===== src/rtl/pipeline_control.sv =====
// ============================================================================
// Module   : pipeline_control
// Purpose  : Five-stage pipeline stall/flush/redirect sequencing with a
//            memory-wait FSM and saturating performance counters.
// Revision : 1.0
// ============================================================================
`default_nettype none

module pipeline_control #(
    parameter int CNT_W = 32
) (
    input  logic             clk,
    input  logic             rst,
    input  logic             hazard_stall,
    input  logic             icache_read,
    input  logic             icache_resp,
    input  logic             dcache_read,
    input  logic             dcache_write,
    input  logic             dcache_resp,
    input  logic             br_taken_ex,
    input  logic [31:0]      br_target_ex,
    output logic             load_pc,
    output logic             load_if_id,
    output logic             load_id_ex,
    output logic             load_ex_mem,
    output logic             load_mem_wb,
    output logic             bubble_ex_mem,
    output logic             flush_if_id,
    output logic             flush_id_ex,
    output logic             pc_redirect,
    output logic [31:0]      pc_redirect_addr,
    output logic [1:0]       ctrl_state,
    output logic [CNT_W-1:0] stall_cycles,
    output logic [CNT_W-1:0] flush_count
);

    localparam logic [1:0] ST_RUN            = 2'd0;
    localparam logic [1:0] ST_MEM_WAIT       = 2'd1;
    localparam logic [1:0] ST_MEM_WAIT_REDIR = 2'd2;

    logic [1:0]       state_q,  state_d;
    logic [31:0]      target_q, target_d;
    logic [CNT_W-1:0] stall_q,  stall_d;
    logic [CNT_W-1:0] flush_q,  flush_d;

    logic w_istall;
    logic w_dstall;
    logic w_mem_wait;
    logic w_redir_now;
    logic w_pending;

    assign w_istall    = icache_read & ~icache_resp;
    assign w_dstall    = (dcache_read | dcache_write) & ~dcache_resp;
    assign w_mem_wait  = w_istall | w_dstall;
    assign w_redir_now = br_taken_ex & ~hazard_stall;
    assign w_pending   = (state_q == ST_MEM_WAIT_REDIR);

    always_ff @(posedge clk) begin
        if (!rst) begin
            state_q  <= ST_RUN;
            target_q <= '0;
            stall_q  <= '0;
            flush_q  <= '0;
        end else begin
            state_q  <= state_d;
            target_q <= target_d;
            stall_q  <= stall_d;
            flush_q  <= flush_d;
        end
    end

    // Only the first redirect seen during a wait is latched; later ones are dropped.
    always_comb begin
        state_d  = state_q;
        target_d = target_q;
        case (state_q)
            ST_RUN, ST_MEM_WAIT: begin
                if (w_mem_wait && w_redir_now) begin
                    state_d  = ST_MEM_WAIT_REDIR;
                    target_d = br_target_ex;
                end else if (w_mem_wait) begin
                    state_d = ST_MEM_WAIT;
                end else begin
                    state_d = ST_RUN;
                end
            end
            ST_MEM_WAIT_REDIR: begin
                if (!w_mem_wait) begin
                    state_d = ST_RUN;
                end
            end
            default: state_d = ST_RUN;
        endcase
    end

    // A latched redirect outranks a hazard stall on the release cycle.
    always_comb begin
        load_pc          = 1'b0;
        load_if_id       = 1'b0;
        load_id_ex       = 1'b0;
        load_ex_mem      = 1'b0;
        load_mem_wb      = 1'b0;
        bubble_ex_mem    = 1'b0;
        flush_if_id      = 1'b0;
        flush_id_ex      = 1'b0;
        pc_redirect      = 1'b0;
        pc_redirect_addr = '0;
        if (!rst || w_mem_wait) begin
            load_pc = 1'b0;
        end else if (w_pending || (!hazard_stall && br_taken_ex)) begin
            load_pc          = 1'b1;
            load_if_id       = 1'b1;
            load_id_ex       = 1'b1;
            load_ex_mem      = 1'b1;
            load_mem_wb      = 1'b1;
            flush_if_id      = 1'b1;
            flush_id_ex      = 1'b1;
            pc_redirect      = 1'b1;
            pc_redirect_addr = w_pending ? target_q : br_target_ex;
        end else if (hazard_stall) begin
            load_ex_mem   = 1'b1;
            load_mem_wb   = 1'b1;
            bubble_ex_mem = 1'b1;
        end else begin
            load_pc     = 1'b1;
            load_if_id  = 1'b1;
            load_id_ex  = 1'b1;
            load_ex_mem = 1'b1;
            load_mem_wb = 1'b1;
        end
    end

    always_comb begin
        stall_d = stall_q;
        flush_d = flush_q;
        if ((w_mem_wait || hazard_stall) && (stall_q != {CNT_W{1'b1}})) begin
            stall_d = stall_q + CNT_W'(1);
        end
        if (pc_redirect && (flush_q != {CNT_W{1'b1}})) begin
            flush_d = flush_q + CNT_W'(1);
        end
    end

    assign ctrl_state   = state_q;
    assign stall_cycles = stall_q;
    assign flush_count  = flush_q;

endmodule

`default_nettype wire


===== config.mk =====
export PLATFORM = asap7
export DESIGN_NAME = pipeline_control
export DESIGN_NICKNAME = d
export VERILOG_FILES = /design/src/rtl/pipeline_control.sv
export SDC_FILE = /design/constraint.sdc
export NUM_CORES = 1
export LEC_CHECK = 0
export ABC_AREA = 1
export BUFFER_PORTS_ARGS = -buffer_cell BUFx2_ASAP7_75t_R
export CORE_ASPECT_RATIO = 1.2
export CORE_MARGIN = 0.75
export CORE_UTILIZATION = 58
export CORNER = TC
export DETAILED_ROUTE_END_ITERATION = 10
export PLACE_DENSITY = 0.88
export SKIP_LAST_GASP = 1
export SLEW_MARGIN = 0
export SYNTH_ARGS = -nofsm -noshare
export SYNTH_HDL_FRONTEND = slang
export SYNTH_SLANG_ARGS = --single-unit

===== constraint.sdc =====
# times in ps, capacitances in fF
create_clock -name clk -period 470 [get_ports clk]
set_clock_uncertainty 15 [all_clocks]
set_input_delay 117.5 -clock clk [delete_from_list [all_inputs] [get_ports clk]]
set_output_delay 117.5 -clock clk [all_outputs]
set_load 2 [all_outputs]

==> impl_metrics.ini, run 1 <==
[drt]
total_via_count_in_the_routed_design = 7528
routed_wire_length_per_instance_um = 1.74
route.detailed.vias_per_inst = 6.57
drt_drc_violations_left = 0
route.final.wire_length_um = 2000
initialDrtViolationCount = 134
postRouteAntennaNets = 0
firstDrtPassIters = 2

[critical_path]
r2r_setup_slack_ps = 118
worstPathBufferInverterCount = 4
crit_required_ps = 338
timing.critical_path.slowest_cell_delay_ps = 39
worstSetupEndpointType = output pin
slowest_stage = NAND3x1_ASAP7_75t_R
worst_setup_path_start_kind = primary input
crit_chain = BUFx2 > INVx1 > NAND2x1 > NAND2x1 > NAND3x1 > INVx5 > AND2x2 > BUFx2
cpLargestDelayFamily = simple AND/OR/NAND/NOR gates
critical_path_peak_fanout = 38
crit_type = in2out
worst-endpoint-arrival_ps = 330

[timing]
fin_ws_ps = 7.42
upper_clock_frequency_limit_mhz = 2160
worst-slew-pin-transition_ps = 141
fin_max_slew_vios = 0
layout_worst_path_cycle_share_pct = 98.4
final_hold_viol_count = 0
timing.slew.headroom_pct = 56.0
min_period_ps = 463
grt_setup_unrepaired = yes
setup_viol = 0
setup_tns_ps = 0

[clocking]
clkLatencyLatePin_ps = 69
root_buffer = BUFx4_ASAP7_75t_R
post-cts-setup-buffer-count = 0
cts_inserted_buffers = 9
post_cts.resized_instances = 0
postCtsHoldBufs = 0
htree_levels = 3
clkSinkCount = 98
cts_tree = built
clk_pin_slew_ps = 32
ctsLongestPathBuffers = 2

[placed_design]
gp_routability_congestion = 0.570
dp_worst_setup_slack_ps = 2.35
detailed_place_hpwl_um = 1570
place_area_um2 = 117
instance_count_after_placement_with_tap_cells_included = 1130
port_buffers = 147

[floorplan]
design.core.area_um2 = 180
floorplan.initialDensity_pct = 59.2
num_rows = 54
die-height_um = 16.3
design.die.area_um2 = 226
num_io_pins = 148
floorplan.die.width_um = 13.9

[synth]
synth_fp_nets = 949
seq_area_frac_synth_pct = 26.9
postSynthCellCount = 908
syn_warnings = 1
synthesis.area_um2 = 106
syn-mean-instance-area_um2 = 0.117
netlist-cell-type-count = 30
number_of_register_bits_inferred_by_synthesis = 98

[pwr]
vdd_ir_drop_max_v = 0.00243
power.density_nw_per_um2 = 4380
p_leak_nw = 106

[cells_and_area]
ratio_of_cells_with_drive_above_1_in_the_final_layout_pct = 31.7
design.final.nets = 1074
num_antenna_cells = 0
layout.cells.most_common = NOR2x1_ASAP7_75t_R
most-common-layout-cells = NOR2x1_ASAP7_75t_R, BUFx2_ASAP7_75t_R, NAND2x1_ASAP7_75t_R, AOI21x1_ASAP7_75t_R, DFFHQNx1_ASAP7_75t_R
non_filler_instance_count_after_layout = 1146
n_fill_cell = 953
area_growth_from_synthesis_to_layout_pct = 13.1
finish.instance_area_um2 = 120

[global_route]
grtUsageTotal_pct = 11.0
grt_pass1_wl_um = 3270
globalRouteOverflowTotal = 0
grt_start_max_net_pins = 67
first_global_vias = 7128

[hold_path]
worst_hold_path_type = reg2reg

[job]
timing.max_cap.violations = 0

[outcome]
outcome = finished, final reports clean
## layout make-up
type | count | area [µm²] | area share [%]
Tap cell | 108 | 3.15 | 2.62
Timing Repair Buffer | 160 | 12.1 | 10.1
Clock inverter | 4 | 1.09 | 0.909
Multi-Input combinational cell | 662 | 68.4 | 56.9
Sequential cell | 98 | 28.6 | 23.8
Inverter | 102 | 4.65 | 3.87
Clock buffer | 12 | 2.23 | 1.85
## flip-flops by register name, indices dropped and copies added (netlist names)
name,flops
ctrl_state,2
flush_count,32
stall_cycles,32
target_q,32
## through the flow
| step | hold slack, ps | power (W) | utilization [%] |
|---|---|---|---|
| detailed placement | 43.4 | 0.000337 | 65.1 |
| global placement | 43.0 | 0.000336 | 65.1 |
| floorplan | 41.3 | 0.000323 | - |
| CTS | 42.8 | 0.000529 | 66.9 |
| finish | 43.3 | 0.000527 | 67.0 |
| global route | 44.9 | 0.000540 | 67.0 |
## metal layers
metal | share of wire (%) | GRT usage [%] | routed length, µm | up-vias
M1 | - | - | - | 3089
M2 | 36 | 23.5 | 720 | 3972
M3 | 51 | 23.6 | 1020 | 377
M4 | 8.8 | 2.38 | 176 | 90
M5 | 4.3 | 4.02 | 85 | 0
M6 | 0 | 0 | 0 | 0
M7 | 0 | 0 | 0 | -
## where the power goes
| part | leakage [nW] | internal [W] | switching, W |
|---|---|---|---|
| combinational | 80.5 | 0.0000282 | 0.0000379 |
| sequential | 21.6 | 0.000253 | 0.00000598 |
| clock | 3.81 | 0.000105 | 0.0000970 |
| total | 106 | 0.000386 | 0.000141 |
## kinds of logic (layout without fill, tap and decap cells)
| kind of cell | after synthesis | count (layout) | share of synthesized area [%] |
|---|---|---|---|
| AND/OR/NAND/NOR | 430 | 430 | 39.7 |
| buffers and inverters | 148 | 278 | 8.75 |
| flip-flops | 98 | 98 | 26.9 |
| XOR/XNOR | 17 | 17 | 2.57 |
| AO/OA/AOI/OAI | 215 | 215 | 22.1 |
## path summary, 6_finish.rpt
| kind | cells after the start | from | endpoint |
|---|---|---|---|
| worst min register to register | 1 | flush_count[2]$_SDFFE_PN0P_ | flush_count[2]$_SDFFE_PN0P_ |
| worst min-delay path | 1 | flush_count[2]$_SDFFE_PN0P_ | flush_count[2]$_SDFFE_PN0P_ |
| worst max register to register | 8 | flush_count[4]$_SDFFE_PN0P_ | flush_count[23]$_SDFFE_PN0P_ |
| worst max-delay path | 8 | hazard_stall | pc_redirect_addr[17] |
## synthesized netlist by cell type (all sizes together)
| cell type | instances | area, µm² |
|---|---|---|
| AND3 | 5 | 0.452 |
| AOI21 | 104 | 12.1 |
| NOR2 | 176 | 16.7 |
| AO21 | 40 | 3.54 |
| AND4 | 3 | 0.306 |
| XOR2 | 17 | 2.73 |
| NOR3 | 25 | 4.01 |
| AOI211 | 1 | 0.175 |
| OR2 | 1 | 0.0875 |
| NAND2 | 162 | 15.2 |
| OR3 | 2 | 0.175 |
| NAND3 | 6 | 0.962 |
| OAI21 | 33 | 3.85 |
| DFFHQN | 98 | 28.6 |
| OA21 | 37 | 3.78 |
| BUF | 46 | 4.71 |
| INV | 102 | 4.59 |
| AND2 | 50 | 4.37 |
No activity file was read; power rests on OpenSTA's default activity.
==> inputs of run 2 (changes only) <==
- RECOVER_POWER: unset -> 100
==> run 2 against run 1 <==
  * First-iteration DRC count is 3.0% higher
  * Sequential cell count stayed put
  * Register-to-register slack worse by 88 ps
  * Power is 0.11% lower
  * Global-route usage stayed put
  * Sequential share of layout area is 0.14 points higher
  * Utilization is 0.41 points lower
  * Hold slack hardly changed
  * Critical endpoint is now pc_redirect_addr[19]
==> impl_metrics.ini, run 2 (same netlist as run 1, synthesis figures left out) <==
[floorplan]
design.die.area_um2 = 226
num_io_pins = 148
floorplan.initialDensity_pct = 59.2
floorplan.die.width_um = 13.9
die-height_um = 16.3
design.core.area_um2 = 180
num_rows = 54

[drt]
total_via_count_in_the_routed_design = 7491
routed_wire_length_per_instance_um = 1.75
drt_drc_violations_left = 0
firstDrtPassIters = 2
postRouteAntennaNets = 0
route.detailed.vias_per_inst = 6.54
initialDrtViolationCount = 138
route.final.wire_length_um = 2000

[job]
timing.max_cap.violations = 0

[critical_path]
worst_setup_path_start_kind = primary input
crit_required_ps = 338
worst-endpoint-arrival_ps = 330
worstSetupEndpointType = output pin
crit_type = in2out
critical_path_peak_fanout = 38

[timing]
final_hold_viol_count = 0
setup_tns_ps = 0
setup_viol = 0
grt_setup_unrepaired = yes
timing.slew.headroom_pct = 39.3
worst-slew-pin-transition_ps = 194
min_period_ps = 463
upper_clock_frequency_limit_mhz = 2160
fin_max_slew_vios = 0
layout_worst_path_cycle_share_pct = 98.4
fin_ws_ps = 7.40

[cells_and_area]
non_filler_instance_count_after_layout = 1146
design.final.nets = 1074
area_growth_from_synthesis_to_layout_pct = 12.5
most-common-layout-cells = NOR2x1_ASAP7_75t_R, BUFx2_ASAP7_75t_R, NAND2x1_ASAP7_75t_R, AOI21x1_ASAP7_75t_R, INVx1_ASAP7_75t_R
finish.instance_area_um2 = 120
num_antenna_cells = 0
layout.cells.most_common = NOR2x1_ASAP7_75t_R
ratio_of_cells_with_drive_above_1_in_the_final_layout_pct = 30.8

[placed_design]
port_buffers = 147
place_area_um2 = 117
gp_routability_congestion = 0.570
dp_worst_setup_slack_ps = 2.35
instance_count_after_placement_with_tap_cells_included = 1130
detailed_place_hpwl_um = 1570

[pwr]
vdd_ir_drop_max_v = 0.00242
power.density_nw_per_um2 = 4410
design_power_total_w = 0.000527
p_leak_nw = 105

[clocking]
root_buffer = BUFx4_ASAP7_75t_R
clkLatencyLatePin_ps = 69
clk_pin_slew_ps = 30
clkSinkCount = 98
cts_tree = built
postCtsHoldBufs = 0
ctsLongestPathBuffers = 2
htree_levels = 3
cts_inserted_buffers = 9

[hold_path]
worst_hold_path_type = reg2reg

[global_route]
first_global_vias = 7128
globalRouteOverflowTotal = 0
grt_start_max_net_pins = 67
grtUsageTotal_pct = 11.0
grt_pass1_wl_um = 3270

[outcome]
outcome = finished, final reports clean
-- run 2: final timing paths --
path / startpoint / endpoint / slack (ps) / depth (start not counted)
worst max-delay path: hazard_stall / pc_redirect_addr[19] / 7 / 8
worst min-delay path: stall_cycles[31]$_SDFFE_PN0P_ / stall_cycles[31]$_SDFFE_PN0P_ / 43 / 1
worst max register to register: stall_cycles[0]$_SDFFE_PN0P_ / stall_cycles[30]$_SDFFE_PN0P_ / 30 / 8
worst min register to register: stall_cycles[31]$_SDFFE_PN0P_ / stall_cycles[31]$_SDFFE_PN0P_ / 43 / 1
-- run 2: final cells by class --
type	count	area [µm²]
multi-input cells	662	68.0
fillers	962	60.0
well taps	108	3.15
inverters	102	4.55
flip-flops and latches	98	28.6
clock inverters	4	1.09
repair buffers	160	11.9
clock buffers	12	2.23
-- run 2: report_power, final --
part	internal, W	switching [W]	total (W)
Sequential	0.000253	0.00000572	0.000259
Clock	0.000105	0.0000972	0.000202
Combinational	0.0000280	0.0000377	0.0000657
Total	0.000386	0.000141	0.000527
-- run 2: what timing repair did --
item / 4_1_cts / 5_1_grt
setup buffers: 0 / 0
endpoints found under the setup margin: 0 / 32
gates resized for setup: 0 / 4
-- run 2: per-stage QoR --
step           util [%]  hold WS (ps)
2_1_floorplan         -          41.3
3_3_place_gp       65.1          43.0
3_5_place_dp       65.1          43.4
4_1_cts            66.9          42.8
5_1_grt            66.6          44.9
6_report           66.6          43.3
-- run 2: metal layers --
layer,vias to the layer above,wire length (µm),global-route usage (%)
M1,3089,-,-
M2,3940,715,23.5
M3,372,1020,23.6
M4,90,180,2.38
M5,0,85,4.02
M6,0,0,0
M7,-,0,0
-- run 2: critical path, stage by stage --
cell and delay [ps]:
BUFx2_ASAP7_75t_R 21, INVx1_ASAP7_75t_R 17, NAND2x1_ASAP7_75t_R 20, NAND2x1_ASAP7_75t_R 14
NAND3x1_ASAP7_75t_R 39, INVx5_ASAP7_75t_R 36, AND2x2_ASAP7_75t_R 33, BUFx2_ASAP7_75t_R 21
==> inputs of run 3 (changes only) <==
- CORE_UTILIZATION: 58 -> 35
- MAX_ROUTING_LAYER: unset -> M5
- PLACE_DENSITY: 0.88 -> 0.61
==> run 3 against run 2 <==
  * Final cell count grew 2.8%
  * Final area increased by 0.27%
  * Register-to-register slack better by 19 ps
  * Count of clock-buffer cells in the layout shrank 1
  * Utilization down 27 points
  * Global-route usage fell by 1.3 points
  * Power shrank 4.2%
  * Fmax increased by 1.9%
==> impl_metrics.ini, run 3 (same netlist as run 1, synthesis figures left out) <==
[timing]
setup_viol = 0
final_hold_viol_count = 0
timing.slew.headroom_pct = 16.7
upper_clock_frequency_limit_mhz = 2200
whs_ps = 44.7
layout_worst_path_cycle_share_pct = 96.6
min_period_ps = 454
fin_max_slew_vios = 0
grt_setup_unrepaired = yes
worst-slew-pin-transition_ps = 267

[clocking]
clk_pin_slew_ps = 32
post-cts-setup-buffer-count = 0
clkLatencyLatePin_ps = 70
root_buffer = BUFx4_ASAP7_75t_R
postCtsHoldBufs = 0
ctsLongestPathBuffers = 2
clkSinkCount = 98
htree_levels = 3
cts_tree = built
cts_inserted_buffers = 9

[drt]
initialDrtViolationCount = 103
drt_drc_violations_left = 0
routed_wire_length_per_instance_um = 1.86
postRouteAntennaNets = 0
total_via_count_in_the_routed_design = 7400
route.detailed.vias_per_inst = 6.28
route.final.wire_length_um = 2190
firstDrtPassIters = 2

[global_route]
grt_start_max_net_pins = 66
globalRouteOverflowTotal = 0
grt.m4_usage_pct = 1.66
grtUsagem2_pct = 17.3
globalRoutem3Util_pct = 14.9
first_global_vias = 7119
grt_pass1_wl_um = 3480
grtUsageTotal_pct = 9.70
grt-busiest-layer = M2

[placed_design]
gp_routability_congestion = 0.556
detailed_place_hpwl_um = 1680
port_buffers = 147
instance_count_after_placement_with_tap_cells_included = 1161

[critical_path]
worst-endpoint-arrival_ps = 322
worst_setup_startpoint = ctrl_state[1]$_SDFFE_PN0P_
crit_type = reg2out
critical_path_peak_fanout = 38
slowest_stage = DFFHQNx1_ASAP7_75t_R
timing.rr.start = stall_cycles[4]$_SDFFE_PN0P_
crit_chain = INVx2 > NAND2x2 > NAND2x1 > NAND3x1 > INVx5 > AND2x2 > BUFx2
timing.critical_path.slowest_cell_delay_ps = 62
crit_required_ps = 338
worst_setup_path_start_kind = flop
worstSetupEndpointType = output pin

[floorplan]
die-height_um = 20.6
num_rows = 70
design.core.area_um2 = 300
floorplan.initialDensity_pct = 35.4
design.die.area_um2 = 358
floorplan.die.width_um = 17.4
num_io_pins = 148

[hold_path]
worst_hold_path_type = reg2reg
hold_path.startpoint = flush_count[2]$_SDFFE_PN0P_

[pwr]
vdd_ir_drop_max_v = 0.00174
power.density_nw_per_um2 = 4210
p_leak_nw = 105

[cells_and_area]
ratio_of_cells_with_drive_above_1_in_the_final_layout_pct = 31.4
area_growth_from_synthesis_to_layout_pct = 12.8
design.final.nets = 1074
num_antenna_cells = 0
layout.cells.most_common = NOR2x1_ASAP7_75t_R
most-common-layout-cells = NOR2x1_ASAP7_75t_R, BUFx2_ASAP7_75t_R, NAND2x1_ASAP7_75t_R, AOI21x1_ASAP7_75t_R
non_filler_instance_count_after_layout = 1178

[job]
timing.max_cap.violations = 0

[outcome]
outcome = finished, final reports clean
[run 3: changes by cell type in the layout (fill, tap and decap cells not counted), sizes merged]
cell     previous run  this run
BUF               172       171
INV               103       107
CKINVDC             3         0
[run 3: critical path, delay by kind of cell, from the launching register on]
kind	cells	cell delay (ps)
buffers and inverters	3	69
DFF	1	62
and+or+nand+nor	4	106
[run 3: cell type report]
type                            instances  area (µm²)
Sequential cell                        98        28.6
Clock buffer                           11        1.79
Tap cell                              140        4.08
Fill cell                            1585         180
Inverter                              102        4.56
Multi-Input combinational cell        662        68.3
Timing Repair Buffer                  160        12.1
Clock inverter                          5       0.481
[run 3: routing by layer]
layer / part of all wire [%] / wire length (µm) / up-vias
M7: 0 / 0 / -
M3: 49 / 1080 / 257
M6: 0 / 0 / 0
M2: 41 / 901 / 3961
M5: 4.1 / 89 / 0
M1: - / - / 3089
M4: 5.4 / 118 / 93
[run 3: worst paths after layout]
path | slack [ps] | depth (start not counted) | end
worst max-delay path | 16 | 7 | pc_redirect_addr[30]
worst min-delay path | 45 | 1 | flush_count[2]$_SDFFE_PN0P_
worst max register to register | 49 | 8 | stall_cycles[23]$_SDFFE_PN0P_
worst min register to register | 45 | 1 | flush_count[2]$_SDFFE_PN0P_
[run 3: through the flow]
step	setup slack [ps]	area, µm²	total power, W	util (%)	TNS, ps
after floorplan	42.6	106	0.000323	-	0
after global placement	19.9	118	0.000337	39.3	0
after detailed placement	14.5	118	0.000337	39.3	0
after CTS	0.379	120	0.000510	40.0	0
after global routing	-1.19	120	0.000521	39.9	-3.32
final	15.9	120	0.000504	39.9	0
[run 3: timing repair]
item | 4_1_cts | 5_1_grt
resized for setup | 1 | 6
setup endpoints to repair | 18 | 31
gates cloned | 0 | 1
[run 3: where the power goes]
group | total (W) | switching (W) | internal (W)
Sequential | 0.000259 | 0.00000597 | 0.000253
Clock | 0.000178 | 0.0000950 | 0.0000831
Combinational | 0.0000667 | 0.0000382 | 0.0000285
Total | 0.000504 | 0.000139 | 0.000365
